This design was run with modified .lib files in place of the original ASAP7 PDK's. Gate delays, capacitances and power were changed (see the excerpt below), so these are not the results of the original ASAP7. The PDK's .lef, .gds and wire RC files are unchanged.

### src/rtl/core_pkg.sv
// Core-wide architectural constants and the recovery sequencer state encoding.
package core_pkg;

    localparam int unsigned XLEN      = 32;
    localparam int unsigned ARCH_REGS = 32;

    typedef enum logic [2:0] {
        IDLE,
        DRAIN,
        WALK,
        FLUSH,
        DONE
    } rec_state_e;

endpackage

### src/rtl/restore_pair_buf.sv
// Single-entry valid/ready output register holding one even/odd (index, value) restore pair.
module restore_pair_buf #(
    parameter int unsigned XLEN = 32,
    parameter int unsigned AW   = 5
) (
    input  logic            clk,
    input  logic            reset,
    input  logic            offer_i,
    input  logic [AW-1:0]   idx0_i,
    input  logic [XLEN-1:0] data0_i,
    input  logic [AW-1:0]   idx1_i,
    input  logic [XLEN-1:0] data1_i,
    output logic            capture_o,
    input  logic            ready_i,
    output logic            valid_o,
    output logic [AW-1:0]   idx0_o,
    output logic [XLEN-1:0] data0_o,
    output logic [AW-1:0]   idx1_o,
    output logic [XLEN-1:0] data1_o
);

    logic            valid_q, valid_d;
    logic [AW-1:0]   idx0_q, idx1_q;
    logic [XLEN-1:0] data0_q, data1_q;

    assign capture_o = offer_i & (~valid_q | ready_i);

    always_comb begin
        valid_d = valid_q;
        if (capture_o) begin
            valid_d = 1'b1;
        end else if (ready_i) begin
            valid_d = 1'b0;
        end
    end

    always_ff @(posedge clk or posedge reset) begin
        if (reset) begin
            valid_q <= 1'b0;
            idx0_q  <= '0;
            idx1_q  <= '0;
            data0_q <= '0;
            data1_q <= '0;
        end else begin
            valid_q <= valid_d;
            if (capture_o) begin
                idx0_q  <= idx0_i;
                idx1_q  <= idx1_i;
                data0_q <= data0_i;
                data1_q <= data1_i;
            end
        end
    end

    assign valid_o = valid_q;
    assign idx0_o  = idx0_q;
    assign idx1_o  = idx1_q;
    assign data0_o = data0_q;
    assign data1_o = data1_q;

endmodule

### src/rtl/arf_recovery_sequencer.sv
// Walks the architectural register file two registers per cycle on recovery and streams the
// pairs to the restore path; shares read port 0 with a single-beat debug reader when idle.
module arf_recovery_sequencer
    import core_pkg::*;
#(
    parameter int unsigned XLEN      = core_pkg::XLEN,
    parameter int unsigned ARCH_REGS = core_pkg::ARCH_REGS,
    parameter int unsigned AW        = $clog2(ARCH_REGS)
) (
    input  logic            clk,
    input  logic            reset,
    input  logic            recover_req,
    input  logic            commit_busy,
    output logic            recover_busy,
    output logic            recover_done,
    output logic [AW-1:0]   arf_raddr0,
    input  logic [XLEN-1:0] arf_rdata0,
    output logic [AW-1:0]   arf_raddr1,
    input  logic [XLEN-1:0] arf_rdata1,
    output logic            restore_valid,
    input  logic            restore_ready,
    output logic [AW-1:0]   restore_idx0,
    output logic [XLEN-1:0] restore_data0,
    output logic [AW-1:0]   restore_idx1,
    output logic [XLEN-1:0] restore_data1,
    input  logic            dbg_req,
    input  logic [AW-1:0]   dbg_addr,
    output logic            dbg_gnt,
    output logic            dbg_rvalid,
    output logic [XLEN-1:0] dbg_rdata
);

    localparam logic [AW-1:0] LastPair = AW'(ARCH_REGS - 2);

    rec_state_e      state_q, state_d;
    logic [AW-1:0]   ptr_q, ptr_d;
    logic            walk;
    logic            capture;
    logic            dbg_rvalid_q;
    logic [XLEN-1:0] dbg_rdata_q;

    // Kept outside the FSM block so capture (which depends on it) forms no combinational loop.
    assign walk = (state_q == WALK);

    always_comb begin
        state_d    = state_q;
        ptr_d      = ptr_q;
        arf_raddr0 = '0;
        arf_raddr1 = '0;
        dbg_gnt    = 1'b0;
        unique case (state_q)
            IDLE: begin
                if (recover_req) begin
                    state_d = DRAIN;
                end else if (dbg_req) begin
                    dbg_gnt    = 1'b1;
                    arf_raddr0 = dbg_addr;
                end
            end
            DRAIN: begin
                if (!commit_busy) begin
                    state_d = WALK;
                end
            end
            WALK: begin
                arf_raddr0 = ptr_q;
                arf_raddr1 = ptr_q + AW'(1);
                if (capture) begin
                    // Wraps to 0 after the last pair, leaving ptr ready for the next walk.
                    ptr_d = ptr_q + AW'(2);
                    if (ptr_q == LastPair) begin
                        state_d = FLUSH;
                    end
                end
            end
            FLUSH: begin
                if (restore_valid && restore_ready) begin
                    state_d = DONE;
                end
            end
            DONE: begin
                state_d = IDLE;
            end
            default: begin
                state_d = IDLE;
            end
        endcase
    end

    always_ff @(posedge clk or posedge reset) begin
        if (reset) begin
            state_q      <= IDLE;
            ptr_q        <= '0;
            dbg_rvalid_q <= 1'b0;
            dbg_rdata_q  <= '0;
        end else begin
            state_q      <= state_d;
            ptr_q        <= ptr_d;
            dbg_rvalid_q <= dbg_gnt;
            if (dbg_gnt) begin
                dbg_rdata_q <= arf_rdata0;
            end
        end
    end

    restore_pair_buf #(
        .XLEN (XLEN),
        .AW   (AW)
    ) u_pair_buf (
        .clk       (clk),
        .reset     (reset),
        .offer_i   (walk),
        .idx0_i    (arf_raddr0),
        .data0_i   (arf_rdata0),
        .idx1_i    (arf_raddr1),
        .data1_i   (arf_rdata1),
        .capture_o (capture),
        .ready_i   (restore_ready),
        .valid_o   (restore_valid),
        .idx0_o    (restore_idx0),
        .data0_o   (restore_data0),
        .idx1_o    (restore_idx1),
        .data1_o   (restore_data1)
    );

    assign recover_busy = (state_q != IDLE);
    assign recover_done = (state_q == DONE);
    assign dbg_rvalid   = dbg_rvalid_q;
    assign dbg_rdata    = dbg_rdata_q;

endmodule
### config.mk
export PLATFORM = asap7
export DESIGN_NAME = arf_recovery_sequencer
export DESIGN_NICKNAME = d
export VERILOG_FILES = /design/src/rtl/core_pkg.sv /design/src/rtl/restore_pair_buf.sv /design/src/rtl/arf_recovery_sequencer.sv
export SDC_FILE = /design/constraint.sdc
export NUM_CORES = 1
export LEC_CHECK = 0
export BUFFER_PORTS_ARGS = -buffer_cell BUFx3_ASAP7_75t_R
export CORE_UTILIZATION = 40
export CORNER = WC
export DETAILED_ROUTE_END_ITERATION = 8
export PLACE_DENSITY = 0.66
export SLEW_MARGIN = 20
export SYNTH_ARGS = -nofsm -noshare
export SYNTH_HDL_FRONTEND = slang
export SYNTH_SLANG_ARGS = --single-unit
export WC_NLDM_LIB_FILES = /design/modified/asap7sc7p5t_AO_RVT_SS_nldm_211120.lib /design/modified/asap7sc7p5t_INVBUF_RVT_SS_nldm_220122.lib /design/modified/asap7sc7p5t_OA_RVT_SS_nldm_211120.lib /design/modified/asap7sc7p5t_SIMPLE_RVT_SS_nldm_211120.lib /design/modified/asap7sc7p5t_SEQ_RVT_SS_nldm_220123.lib
### constraint.sdc
# times in ps, capacitances in fF
create_clock -name clk -period 830 [get_ports clk]
set_input_delay 83 -clock clk [delete_from_list [all_inputs] [get_ports clk]]
set_output_delay 83 -clock clk [all_outputs]
set_load 5 [all_outputs]
### asap7_excerpts/config.mk
# Some lines of asap7/config.mk
# The design's config.mk overrides what is set with ?=.
export DONT_USE_CELLS          = *x1p*_ASAP7* *xp*_ASAP7*
export DONT_USE_CELLS          += SDF* ICG*
export IO_PLACER_H             ?= M4
export IO_PLACER_V             ?= M5
export MIN_ROUTING_LAYER       ?= M2
export MIN_CLK_ROUTING_LAYER   ?= M4
export MAX_ROUTING_LAYER       ?= M7
### asap7_excerpts/tech.lef
# Some lines of asap7/lef/asap7_tech_1x_201209.lef
LAYER M1
  TYPE ROUTING ;
  DIRECTION VERTICAL ;
  PITCH 0.036 ;
  WIDTH 0.018 ;
END M1
LAYER M2
  TYPE ROUTING ;
  DIRECTION HORIZONTAL ;
  WIDTH 0.018 ;
  PITCH 0.045 0.036 ;
END M2
LAYER M3
  TYPE ROUTING ;
  DIRECTION VERTICAL ;
  PITCH 0.036 ;
  WIDTH 0.018 ;
END M3
LAYER M4
  TYPE ROUTING ;
  DIRECTION HORIZONTAL ;
  PITCH 0.048 ;
  WIDTH 0.024 ;
END M4
LAYER M5
  TYPE ROUTING ;
  DIRECTION VERTICAL ;
  PITCH 0.048 ;
  WIDTH 0.024 ;
END M5
LAYER M6
  TYPE ROUTING ;
  DIRECTION HORIZONTAL ;
  PITCH 0.064 ;
  WIDTH 0.032 ;
END M6
LAYER M7
  TYPE ROUTING ;
  DIRECTION VERTICAL ;
  PITCH 0.064 ;
  WIDTH 0.032 ;
  TYPE ROUTING ;
  DIRECTION VERTICAL ;
END M7
# Some lines of asap7/lef/asap7sc7p5t_28_R_1x_220121a.lef
SITE asap7sc7p5t
  CLASS CORE ;
  SIZE 0.054 BY 0.270 ;
END asap7sc7p5t
### asap7_excerpts/setRC.tcl
# Some lines of asap7/setRC.tcl
# kohm/um and fF/um, for estimates until the routed wires are extracted.
set_layer_rc -layer M2 -resistance 4.62311E-02 -capacitance 1.84542E-01
set_layer_rc -layer M3 -resistance 3.63251E-02 -capacitance 1.53955E-01
set_layer_rc -layer M4 -resistance 2.03083E-02 -capacitance 1.89434E-01
set_layer_rc -layer M5 -resistance 1.93005E-02 -capacitance 1.71593E-01
set_layer_rc -layer M6 -resistance 1.18619E-02 -capacitance 1.76146E-01
set_layer_rc -layer M7 -resistance 1.25311E-02 -capacitance 1.47030E-01
set_wire_rc -signal -resistance 3.23151E-02 -capacitance 1.73323E-01
set_wire_rc -clock -resistance 5.13971E-02 -capacitance 1.44549E-01
### asap7_excerpts/modified/cells.lib
/* modified .lib (not the original values) */
/* Excerpt of the modified library that the flow read. It holds, for a selection of cell families,
   the type with the most instances after synthesis. It also covers part of the worst setup path
   after synthesis. Some of that path's arcs have their delay table, with only the index points near
   the path's slews and loads. Further tables are examples, with their first few index points only.
   All files have the units and conditions of the first. Everything else is left out. */
/* /design/modified/asap7sc7p5t_AO_RVT_SS_nldm_211120.lib (modified) */
library (asap7sc7p5t_AO_RVT_SS_nldm_211120) {
  delay_model : table_lookup;
  capacitive_load_unit (1,ff);
  leakage_power_unit : "1pW";
  time_unit : "1ps";
  voltage_unit : "1V";
  input_threshold_pct_fall : 50;
  input_threshold_pct_rise : 50;
  nom_voltage : 0.63;
  output_threshold_pct_fall : 50;
  output_threshold_pct_rise : 50;
  slew_lower_threshold_pct_fall : 10;
  slew_lower_threshold_pct_rise : 10;
  slew_upper_threshold_pct_fall : 90;
  slew_upper_threshold_pct_rise : 90;
  lu_table_template (delay_template_7x7_x1) {
    variable_1 : input_net_transition;
    variable_2 : total_output_net_capacitance;
  }
  cell (AO21x1_ASAP7_75t_R) {
    area : 0.08748;
    pin (Y) {
      direction : output;
      function : "(A1 * A2) + (B)";
      max_capacitance : 46.08;
      timing () {
        related_pin : "A2";
        timing_sense : positive_unate;
        timing_type : combinational;
        cell_rise (delay_template_7x7_x1) {
          index_1 ("20, 40, 80");
          index_2 ("1.44, 2.88, 5.76");
          values ( \
            "43.7289, 55.9672, 79.5083", \
            "50.8718, 63.0958, 86.7862", \
            "60.541, 72.9859, 96.9848" \
          );
        }
      }
    }
    pin (A1) {
      direction : input;
      capacitance : 0.519651;
    }
    pin (A2) {
      direction : input;
      capacitance : 0.533535;
    }
    pin (B) {
      direction : input;
      capacitance : 0.534432;
    }
  }
  cell (AOI21x1_ASAP7_75t_R) {
    area : 0.11664;
    leakage_power () {
      value : 2604.63;
    }
    pin (Y) {
      direction : output;
      function : "(!A1 * !B) + (!A2 * !B)";
      max_capacitance : 23.04;
    }
    pin (A1) {
      direction : input;
      capacitance : 1.03974;
    }
    pin (A2) {
      direction : input;
      capacitance : 0.894206;
    }
    pin (B) {
      direction : input;
      capacitance : 1.07701;
    }
  }
}
/* /design/modified/asap7sc7p5t_INVBUF_RVT_SS_nldm_220122.lib (modified) */
library (asap7sc7p5t_INVBUF_RVT_SS_nldm_211120) {
  lu_table_template (delay_template_7x7_x1) {
    variable_1 : input_net_transition;
    variable_2 : total_output_net_capacitance;
  }
  cell (BUFx2_ASAP7_75t_R) {
    area : 0.0729;
    leakage_power () {
      value : 2149.93;
    }
    pin (Y) {
      direction : output;
      function : "A";
      max_capacitance : 92.16;
    }
    pin (A) {
      direction : input;
      capacitance : 0.59767;
    }
  }
  cell (BUFx8_ASAP7_75t_R) {
    area : 0.17496;
    pin (Y) {
      direction : output;
      function : "A";
      max_capacitance : 368.64;
      timing () {
        related_pin : "A";
        timing_sense : positive_unate;
        timing_type : combinational;
        cell_rise (delay_template_7x7_x1) {
          index_1 ("20, 40");
          index_2 ("5.76, 11.52, 23.04");
          values ( \
            "49.5533, 57.4623, 71.2263", \
            "59.7066, 67.5175, 81.203" \
          );
        }
      }
    }
    pin (A) {
      direction : input;
      capacitance : 0.939045;
    }
  }
  cell (INVx1_ASAP7_75t_R) {
    area : 0.04374;
    leakage_power () {
      value : 1343.6;
    }
    pin (Y) {
      direction : output;
      function : "!A";
      max_capacitance : 46.08;
    }
    pin (A) {
      direction : input;
      capacitance : 0.596129;
    }
  }
  cell (INVx2_ASAP7_75t_R) {
    area : 0.05832;
    pin (Y) {
      direction : output;
      function : "!A";
      max_capacitance : 92.16;
      timing () {
        related_pin : "A";
        timing_sense : negative_unate;
        timing_type : combinational;
        cell_fall (delay_template_7x7_x1) {
          index_1 ("160, 320");
          index_2 ("1.44, 2.88, 5.76, 11.52");
          values ( \
            "32.9035, 44.8253, 62.8211, 89.1972", \
            "44.0579, 60.959, 86.1061, 122.65" \
          );
        }
      }
    }
    pin (A) {
      direction : input;
      capacitance : 1.14264;
    }
  }
}
/* /design/modified/asap7sc7p5t_OA_RVT_SS_nldm_211120.lib (modified) */
library (asap7sc7p5t_OA_RVT_SS_nldm_211120) {
  lu_table_template (delay_template_7x7_x1) {
    variable_1 : input_net_transition;
    variable_2 : total_output_net_capacitance;
  }
  power_lut_template (power_template_7x7_x1) {
    variable_1 : input_transition_time;
    variable_2 : total_output_net_capacitance;
  }
  cell (OA21x2_ASAP7_75t_R) {
    area : 0.10206;
    leakage_power () {
      value : 4791.71;
    }
    pin (Y) {
      direction : output;
      function : "(A1 * B) + (A2 * B)";
      max_capacitance : 92.16;
      timing () {
        related_pin : "A1";
        timing_sense : positive_unate;
        timing_type : combinational;
        cell_rise (delay_template_7x7_x1) {
          index_1 ("5, 10, 20");
          index_2 ("1.44, 2.88");
          values ( \
            "33.217, 39.5994", \
            "34.9012, 41.2925", \
            "38.6988, 45.0595" \
          );
        }
      }
      internal_power () {
        related_pin : "B";
        when : "(!A1 * A2)";
        rise_power (power_template_7x7_x1) {
          index_1 ("5, 10");
          index_2 ("1.44, 2.88, 5.76");
          values ( \
            "0.141784, 0.148012, 0.153815", \
            "0.1398, 0.145809, 0.151712" \
          );
        }
      }
    }
    pin (A1) {
      direction : input;
      capacitance : 0.538655;
    }
    pin (A2) {
      direction : input;
      capacitance : 0.57007;
    }
    pin (B) {
      direction : input;
      capacitance : 0.558188;
    }
  }
}
/* /design/modified/asap7sc7p5t_SIMPLE_RVT_SS_nldm_211120.lib (modified) */
library (asap7sc7p5t_SIMPLE_RVT_SS_nldm_211120) {
  lu_table_template (delay_template_7x7_x1) {
    variable_1 : input_net_transition;
    variable_2 : total_output_net_capacitance;
  }
  power_lut_template (power_template_7x7_x1) {
    variable_1 : input_transition_time;
    variable_2 : total_output_net_capacitance;
  }
  cell (AND3x1_ASAP7_75t_R) {
    area : 0.08748;
    leakage_power () {
      value : 2864.82;
    }
    pin (Y) {
      direction : output;
      function : "(A * B * C)";
      max_capacitance : 46.08;
      timing () {
        related_pin : "A";
        timing_sense : positive_unate;
        timing_type : combinational;
        cell_rise (delay_template_7x7_x1) {
          index_1 ("5, 10, 20");
          index_2 ("0.72, 1.44");
          values ( \
            "48.2209, 56.9929", \
            "50.0411, 58.7614", \
            "54.2134, 62.9594" \
          );
        }
      }
    }
    pin (A) {
      direction : input;
      capacitance : 0.685835;
    }
    pin (B) {
      direction : input;
      capacitance : 0.638916;
    }
    pin (C) {
      direction : input;
      capacitance : 0.637929;
    }
  }
  cell (NAND2x1_ASAP7_75t_R) {
    area : 0.08748;
    leakage_power () {
      value : 1907.21;
    }
    pin (Y) {
      direction : output;
      function : "(!A) + (!B)";
      max_capacitance : 46.08;
      timing () {
        related_pin : "A";
        timing_sense : negative_unate;
        timing_type : combinational;
        cell_rise (delay_template_7x7_x1) {
          index_1 ("5, 10, 20");
          index_2 ("0.72, 1.44, 2.88");
          values ( \
            "21.1347, 27.8362, 40.9569", \
            "23.4562, 30.2152, 43.3903", \
            "28.4511, 35.1691, 48.3447" \
          );
        }
      }
    }
    pin (A) {
      direction : input;
      capacitance : 1.16537;
    }
    pin (B) {
      direction : input;
      capacitance : 1.1648;
    }
  }
  cell (NOR2x1_ASAP7_75t_R) {
    area : 0.08748;
    leakage_power () {
      value : 1947.64;
    }
    pin (Y) {
      direction : output;
      function : "(!A * !B)";
      max_capacitance : 46.08;
      timing () {
        related_pin : "A";
        timing_sense : negative_unate;
        timing_type : combinational;
        cell_rise (delay_template_7x7_x1) {
          index_1 ("5, 10");
          index_2 ("0.72, 1.44, 2.88");
          values ( \
            "15.897, 21.1981, 31.6846", \
            "17.7576, 23.098, 33.6276" \
          );
        }
      }
    }
    pin (A) {
      direction : input;
      capacitance : 1.13765;
    }
    pin (B) {
      direction : input;
      capacitance : 1.15634;
    }
  }
  cell (OR2x2_ASAP7_75t_R) {
    area : 0.08748;
    leakage_power () {
      value : 2306.08;
    }
    pin (Y) {
      direction : output;
      function : "(A) + (B)";
      max_capacitance : 92.16;
      internal_power () {
        related_pin : "B";
        rise_power (power_template_7x7_x1) {
          index_1 ("5, 10");
          index_2 ("1.44, 2.88, 5.76");
          values ( \
            "0.199719, 0.208908, 0.216807", \
            "0.197105, 0.205804, 0.214257" \
          );
        }
      }
    }
    pin (A) {
      direction : input;
      capacitance : 0.652787;
    }
    pin (B) {
      direction : input;
      capacitance : 0.671813;
    }
  }
  cell (OR5x2_ASAP7_75t_R) {
    area : 0.13122;
    pin (Y) {
      direction : output;
      function : "(A) + (B) + (C) + (D) + (E)";
      max_capacitance : 92.16;
      timing () {
        related_pin : "C";
        timing_sense : positive_unate;
        timing_type : combinational;
        cell_fall (delay_template_7x7_x1) {
          index_1 ("20, 40, 80");
          index_2 ("5.76, 11.52, 23.04");
          values ( \
            "168.927, 200.268, 252.027", \
            "174.282, 205.55, 257.497", \
            "184.617, 215.82, 267.756" \
          );
        }
      }
    }
    pin (A) {
      direction : input;
      capacitance : 0.665682;
    }
    pin (B) {
      direction : input;
      capacitance : 0.596261;
    }
    pin (C) {
      direction : input;
      capacitance : 0.593981;
    }
    pin (D) {
      direction : input;
      capacitance : 0.597216;
    }
    pin (E) {
      direction : input;
      capacitance : 0.649319;
    }
  }
  cell (TIEHIx1_ASAP7_75t_R) {
    area : 0.04374;
    leakage_power () {
      value : 1.41065;
    }
    pin (H) {
      direction : output;
      function : "1";
    }
  }
  cell (XOR2x2_ASAP7_75t_R) {
    area : 0.16038;
    leakage_power () {
      value : 6155.16;
    }
    pin (Y) {
      direction : output;
      function : "(A * !B) + (!A * B)";
      max_capacitance : 92.16;
      timing () {
        related_pin : "A";
        timing_sense : positive_unate;
        timing_type : combinational;
        when : "!B";
        cell_rise (delay_template_7x7_x1) {
          index_1 ("5, 10");
          index_2 ("1.44, 2.88");
          values ( \
            "56.3701, 66.7892", \
            "58.8557, 69.2525" \
          );
        }
      }
    }
    pin (A) {
      direction : input;
      capacitance : 0.847255;
    }
    pin (B) {
      direction : input;
      capacitance : 0.901156;
    }
  }
}
/* /design/modified/asap7sc7p5t_SEQ_RVT_SS_nldm_220123.lib (modified) */
library (asap7sc7p5t_SEQ_RVT_SS_nldm_220123) {
  lu_table_template (delay_template_7x7) {
    variable_1 : input_net_transition;
    variable_2 : total_output_net_capacitance;
  }
  power_lut_template (passive_power_template_7x1) {
    variable_1 : input_transition_time;
  }
  cell (DFFASRHQNx1_ASAP7_75t_R) {
    area : 0.37908;
    leakage_power () {
      value : 5966.54;
    }
    pin (QN) {
      direction : output;
      function : "IQN";
      max_capacitance : 46.08;
      timing () {
        related_pin : "CLK";
        timing_sense : non_unate;
        timing_type : rising_edge;
        cell_rise (delay_template_7x7) {
          index_1 ("5, 10");
          index_2 ("1.44, 2.88, 5.76");
          values ( \
            "147.869, 171.733, 211.23", \
            "151.156, 175.013, 214.508" \
          );
        }
      }
    }
    pin (CLK) {
      direction : input;
      capacitance : 0.468701;
      internal_power () {
        when : "(!D * !RESETN * !SETN * !QN)";
        rise_power (passive_power_template_7x1) {
          index_1 ("5, 10, 20");
          values ( \
            "0.256844, 0.254942, 0.251929" \
          );
        }
      }
    }
    pin (D) {
      direction : input;
      capacitance : 0.570036;
    }
    pin (RESETN) {
      direction : input;
      capacitance : 0.760347;
    }
    pin (SETN) {
      direction : input;
      capacitance : 1.10852;
    }
    ff (IQN,IQNN) {
      clear : "!SETN";
      clocked_on : "CLK";
      next_state : "!D";
      preset : "!RESETN";
    }
  }
}
Results with the modified .lib:
# Yosys cells after proc, flatten, opt, wreduce, memory -nomap -nowiden

Cells that the tools add are included.

Flip-flop bits (word level): 116
Output and inout bits: 121
Logic and storage cells: 45

Add/sub/neg operators: 2
Equal/unequal tests: 10
Muxes and demuxes: 15
Bitwise operators: 3
Reductions and logical operators: 6

Operator list:

| kind                                                 | count |
|---|---|
| two-way mux 3 bit                                    | 5 |
| two-way mux 5 bit                                    | 3 |
| case mux 3 bit (4 select lines)                      | 1 |
| != test 2 bit (second input constant)                | 5 |
| case mux 5 bit (2 select lines)                      | 1 |
| equality test 3 x 2 -> 1 bit (second input constant) | 2 |
| adder 5 x 1 -> 5 bit (second input constant)         | 1 |
| adder 5 x 2 -> 5 bit (second input constant)         | 1 |
| equality test 5 bit (second input constant)          | 1 |
| two-way mux 1 bit                                    | 5 |
| AND reduction 5 bit                                  | 1 |
| equality test 3 x 1 -> 1 bit (second input constant) | 1 |
| equality test 3 bit (second input constant)          | 1 |
| zero test 3 bit                                      | 1 |
| nonzero test 3 bit                                   | 1 |
| AND reduction 2 bit                                  | 1 |
| nonzero test 2 bit                                   | 1 |
| AND 1 bit                                            | 1 |
| logical AND 1 bit                                    | 1 |
| inverter 1 bit                                       | 1 |
| OR 1 bit                                             | 1 |

# Longest topological paths before layout

Depth in word-level cells: 5
Depth in mapped cells: 7
Gate-level depth less buffers: 5

# By module

Synthesis repeated with hierarchy kept, for this count alone.

Cell total of the unflattened synthesis: 512
Area, all modules: 76.793 sq um

By module, submodules not included:

| module                 | times used | cells an instance | area each (sq um) | sequential area each (sq um) |
|---|---|---|---|---|
| restore_pair_buf       | 1          | 320               | 48.595            | 28.431 |
| arf_recovery_sequencer | 1          | 192               | 28.198            | 15.163 |

# Worst setup path before layout

OpenSTA, ideal clock, no wires.

Kind: flip-flop to output port
Start point: register state_q[0]
End point: output port arf_raddr0[1]
Arrival time: 597.3 ps
Data required time: 747.0 ps
Setup slack: 149.7 ps
Stages on the path, launching flop included: 6
Path buffers: 1
Path through: DFFASRHQNx1 INVx2 OR5x2 INVx3 BUFx8 AO21x1

Cells in the longest elaborated chain, start to end: 2
Elaborated cells on any way between the ends: 3
Classes of those cells: 1 x eq/ne; 1 x mux; 1 x reduce/logical

Ends and longest elaborated chain:

| item                                                            | RTL line                     | text |
|---|---|---|
| from (decl)                                                     | arf_recovery_sequencer.sv:35 | `rec_state_e state_q, state_d;` |
| from (signal assigned)                                          | arf_recovery_sequencer.sv:97 | `state_q <= state_d;` |
| equality test 3 x 2 -> 1 bit or zero test 3 bit (tied branches) | arf_recovery_sequencer.sv:51 | `unique case (state_q)` |
| case mux 5 bit (2 select lines) (*)                             | arf_recovery_sequencer.sv:51 |  |
| to (decl)                                                       | arf_recovery_sequencer.sv:16 | `output logic [AW-1:0] arf_raddr0,` |

Mark *: on every way between the ends. The rest lies on a longest branch, timed or not.

# Worst setup path after layout

Start point: register state_q[1]
End point: output port arf_raddr0[2]

The elaborated chain is that of the path after synthesis.

# The excerpt's cells in the synthesized netlist

Instances and area:

| library cell                  | count | area (sq um) |
|---|---|---|
| DFFASRHQNx1                   | 115   | 43.594 |
| INVx1                         | 113   | 4.943 |
| OA21x2                        | 97    | 9.900 |
| OR2x2                         | 97    | 8.486 |
| BUFx2                         | 12    | 0.875 |
| AOI21x1                       | 8     | 0.933 |
| NOR2x1                        | 7     | 0.612 |
| AND3x1                        | 6     | 0.525 |
| AO21x1                        | 6     | 0.525 |
| NAND2x1                       | 3     | 0.262 |
| XOR2x2                        | 2     | 0.321 |
| INVx2                         | 2     | 0.117 |
| BUFx8                         | 1     | 0.175 |
| OR5x2                         | 1     | 0.131 |
| TIEHIx1                       | 1     | 0.044 |
| types not in the excerpt (13) | 29    | 4.141 |
| total                         | 500   | 75.583 |

# Cell delays on the worst setup path before layout

OpenSTA, ideal clock, no wires.

Kind: flip-flop to output port
Clock arrival at the launching flip-flop: 0.0 ps

Arc by arc:

| library cell | pins    | transitions | input transition (ps) | fanout | load capacitance (fF) | arc delay (ps) | arrival at the output (ps) |
|---|---|---|---|---|---|---|---|
| DFFASRHQNx1  | CLK->QN | rise->rise  | 0.0                   | 7      | 5.21                  | 200.4          | 200.4 |
| INVx2        | A->Y    | rise->fall  | 165.3                 | 5      | 3.10                  | 46.8           | 247.1 |
| OR5x2        | C->Y    | fall->fall  | 53.0                  | 6      | 6.99                  | 184.3          | 431.4 |
| INVx3        | A->Y    | fall->rise  | 99.2                  | 2      | 1.54                  | 25.3           | 456.7 |
| BUFx8        | A->Y    | rise->rise  | 32.4                  | 10     | 9.59                  | 61.1           | 517.8 |
| AO21x1       | A2->Y   | rise->rise  | 37.0                  | 1      | 5.00                  | 79.5           | 597.3 |

Arrival time: 597.3 ps
Data required time: 747.0 ps
Setup slack: 149.7 ps

Results with the modified .lib:
==> results <==
- The run finished with clean final reports.
- For this run, global-route usage on M4 was measured as 0.0485.
- Fill cells in the final layout number 924.
- The startpoint of the worst setup timing path is state_q[1].
- For the worst-skew pair, the clock arrives at the later sink with an insertion delay of 179 ps.
- The share of synthesized area in the top cell type comes to 0.577.
- The final instance area is 114 sq um.
- The placeable core area is 185 sq um.
- Measured along the y axis, the die boundary spans 15.7 um.
- The post-detailed-route count of antenna-violating nets is 0.
- The average footprint of a synthesized cell is 0.151 sq um.
- The leakage power is 1720 nW.
- The startpoint identified for the worst hold timing path is arf_rdata0[23].
- For the pin with the worst max-slew slack, the measured transition is 215 ps.
- The floorplan step defined a die boundary enclosing 248 sq um.
- The worst hold-check path type is in -> reg.
- For this run, the register share of the synthesized area comes to 0.577.
- The H-tree was split into 4 levels.
- The data arrival time of the critical path is 728 ps.
- The die is 15.7 um wide.
- In this run the critical register-to-register path is captured at dbg_rdata[12].
- The highest ir drop seen on vdd is 0.00207 V.
- The number of cells on the worst reg-to-reg path is 6.
- The effective utilization at floorplan is 0.408.
- The number of cells on the worst hold path is 4.
- The setup check on the worst reg-to-reg path leaves a slack of 110 ps.
- The number of clock sinks is 115.
- The total track usage is 0.0891.
- In this run the core area contains 50 standard-cell rows.
- The worst path in the final design needs a cycle of 811 ps, including I/O delays and setup.
- Setup repair after global routing could not meet its margin everywhere.
- Entering global routing, the biggest net connects 72 pins.
- Synthesis produced a netlist whose cell count is 500.
- After the first detailed-routing iteration, the DRC count stood at 151.
- The worst setup skew after layout is 10.9 ps.
- After synthesis, the cell types taking the most area are DFFASRHQNx1_ASAP7_75t_R 58%, OA21x2_ASAP7_75t_R 13%, OR2x2_ASAP7_75t_R 11%.
- The number of remaining DRC errors is 0.
- Across all layers, the routed design uses 6,049 vias.
- Counting along the longest clock path gives a buffer depth of 2.
- The data required time of the critical path is 747 ps.
- The worst register-to-register path begins at state_q[1].
- The final number of max-transition violations was 0.
- The category of the critical setup timing path is reg -> out.
- The count of warnings emitted by yosys is 1.
- 0 antenna diodes ended up in the layout.
- The global routing stage identified its most utilized layer as M2.
- STA classifies the critical path startpoint as a register.
- The placed standard-cell area is 98.0 sq um.
- The category of the worst setup path capture point is an output pin.
- The clock-pin transition on the worst setup and hold timing paths is 31 ps.
- The netlist uses 28 different library cells.
- The layout overhead on the synthesized area is 50.6%.
- The M3 capacity usage during global routing is 0.172.
- Dividing the final minimum period by the clock period gives 0.977.
- In this run the worst path has a maximum fanout of 6.
- The tree is rooted in a BUFx4_ASAP7_75t_R.
- The final wirelength is 1.85 mm.
- The top-level I/O count is 196.
- Based on the critical path, the design can be clocked at up to 1230 MHz.
- The multi-input combinational cells in the finished layout cover a total of 23.3 sq um.
- The accumulated negative setup slack is 0 ps.
- The area of the mapped netlist is 75.6 sq um.
- The total of max-cap violations is 0.
- The leading cell type in the layout, fill and taps excluded is BUFx3_ASAP7_75t_R.
- The worst pin sits at a relative slew slack of 0.329.
- For hold timing, the worst endpoint is u_pair_buf.data0_o[23].
- The pre-antenna-repair detailed-routing pass consisted of 4 iterations.
- After detailed routing, the average wire length per cell comes to 1.74 um.
- The number of nets at the end of the flow is 1,026.
- The top cell types in the final layout, fill and taps aside, are 199 x BUFx3_ASAP7_75t_R, 135 x BUFx2_ASAP7_75t_R, 115 x INVx1_ASAP7_75t_R, 115 x DFFASRHQNx1_ASAP7_75t_R, 115 x TIEHIx1_ASAP7_75t_R.
- The share of post-route cells with drive strength above 1 is 0.603.
- The final-report setup violation count is 0.
- The placer congestion estimate is 0.576.
- The total CTS buffers is 17.
- The flip-flop and latch count after synthesis is 115.
- The number of global-route vias before repair came to 5,795.
- The synthesized design spends more area on one cell type than any other, namely DFFASRHQNx1_ASAP7_75t_R.
- The remaining global-route overflow is 0.
- The hold violation total from the final report is 0.
- The HPWL after detailed placement is 1.22 mm.
- The first global-routing pass estimated 2.80 mm of wire.
- Buffers placed on the I/O ports in this run total 195.
- In the routed layout, each cell is associated on average with a via count of 5.69.
- The sequential cell area in the final layout is 43.6 sq um.
- For this run, global-route usage on M2 was measured as 0.189.
- The clock tree from TritonCTS is built.
- The power density normalized to cell area is 8250 mW/mm^2.
-- sequential cells by signal, summed over array words and instances, names as in the netlist --
signal and count:
u_pair_buf.idx1_o 5, u_pair_buf.data0_o 32, u_pair_buf.idx0_o 5, dbg_rdata 32
state_q 3, u_pair_buf.data1_o 32, u_pair_buf.valid_o 1, dbg_rvalid 1
ptr_q 4
-- per-layer routing --
metal	share of wire	routed length, um
M7	0	0
M6	0	0
M5	0.048	89
M4	0.12	226
M3	0.47	872
M2	0.36	665
-- power by group --
part	leakage (nW)	internal [W]	switching, W
Clock	116	0.0000915	0.0000564
Sequential	450	0.000278	0.0000262
Combinational	1150	0.000224	0.000261
-- logic make-up after synthesis --
kind of cell / Yosys count / synth area share
AO/OA/AOI/OAI: 114 / 0.156
XOR/XNOR: 3 / 0.00637
buffers and inverters: 142 / 0.114
flip-flops: 115 / 0.577
other: 1 / 0.000579
AND/OR/NAND/NOR: 125 / 0.146
-- what timing repair did --
item / in CTS / in global routing
pin swaps: 1 / 0
setup endpoints to repair: 7 / 5
hold endpoints to repair: 144 / 79
gates cloned: 1 / 0
setup buffers: 3 / 5
hold buffers: 74 / 52
-- Yosys cell counts --
cell type	number
TIEHIx1_ASAP7_75t_R	1
XNOR2x2_ASAP7_75t_R	1
BUFx2_ASAP7_75t_R	12
INVx2_ASAP7_75t_R	2
INVx3_ASAP7_75t_R	2
OR2x2_ASAP7_75t_R	97
INVx1_ASAP7_75t_R	113
AO21x1_ASAP7_75t_R	6
AND4x1_ASAP7_75t_R	1
OAI21x1_ASAP7_75t_R	1
BUFx3_ASAP7_75t_R	1
BUFx8_ASAP7_75t_R	1
OA21x2_ASAP7_75t_R	97
AOI21x1_ASAP7_75t_R	8
AND2x2_ASAP7_75t_R	5
OR3x1_ASAP7_75t_R	2
AOI211x1_ASAP7_75t_R	1
XOR2x2_ASAP7_75t_R	2
AND3x1_ASAP7_75t_R	6
NOR2x1_ASAP7_75t_R	7
OR5x2_ASAP7_75t_R	1
OR5x1_ASAP7_75t_R	1
BUFx12f_ASAP7_75t_R	6
OR4x1_ASAP7_75t_R	2
DFFASRHQNx1_ASAP7_75t_R	115
BUFx6f_ASAP7_75t_R	5
NAND2x1_ASAP7_75t_R	3
OA211x2_ASAP7_75t_R	1
-- per-stage QoR --
stage	total power (W)	hold slack, ps	util	setup WS, ps	instances
detailed placement	0.000777	110	0.529	140	893
global route	0.000966	0.0820	0.615	-8.63	1063
finish	0.000938	9.30	0.615	19.1	1063
floorplan	0.000656	121	-	97.3	614
CTS	0.000933	0.222	0.587	9.78	1002
global placement	0.000774	109	0.529	150	893
-- final cells by class --
type / instances / area share
clock buffers: 21 / 0.0365
clock inverters: 10 / 0.00602
multi-input cells: 242 / 0.205
well taps: 100 / 0.0256
flip-flops and latches: 115 / 0.383
tie cells: 115 / 0.0442
repair buffers: 342 / 0.253
inverters: 117 / 0.0464
repair inverters: 1 / 0.000512
-- worst max-delay path, cell delays in order (launching register included) --
cell and delay, ps:
DFFASRHQNx1_ASAP7_75t_R 207, BUFx3_ASAP7_75t_R 78, OR3x2_ASAP7_75t_R 124, NOR2x1_ASAP7_75t_R 44, AO21x1_ASAP7_75t_R 45, BUFx3_ASAP7_75t_R 50
-- worst max path at each step --
stage               cells after the start  slack (ps)            end
finish                                  5          19  arf_raddr0[2]
global route                            5          -9  arf_raddr0[2]
detailed placement                      5         140  arf_raddr0[0]
floorplan                               1          97   dbg_rdata[0]
global placement                        5         150  arf_raddr0[0]
CTS                                     5          10  arf_raddr0[0]
Power figures use the tool's default switching activity.
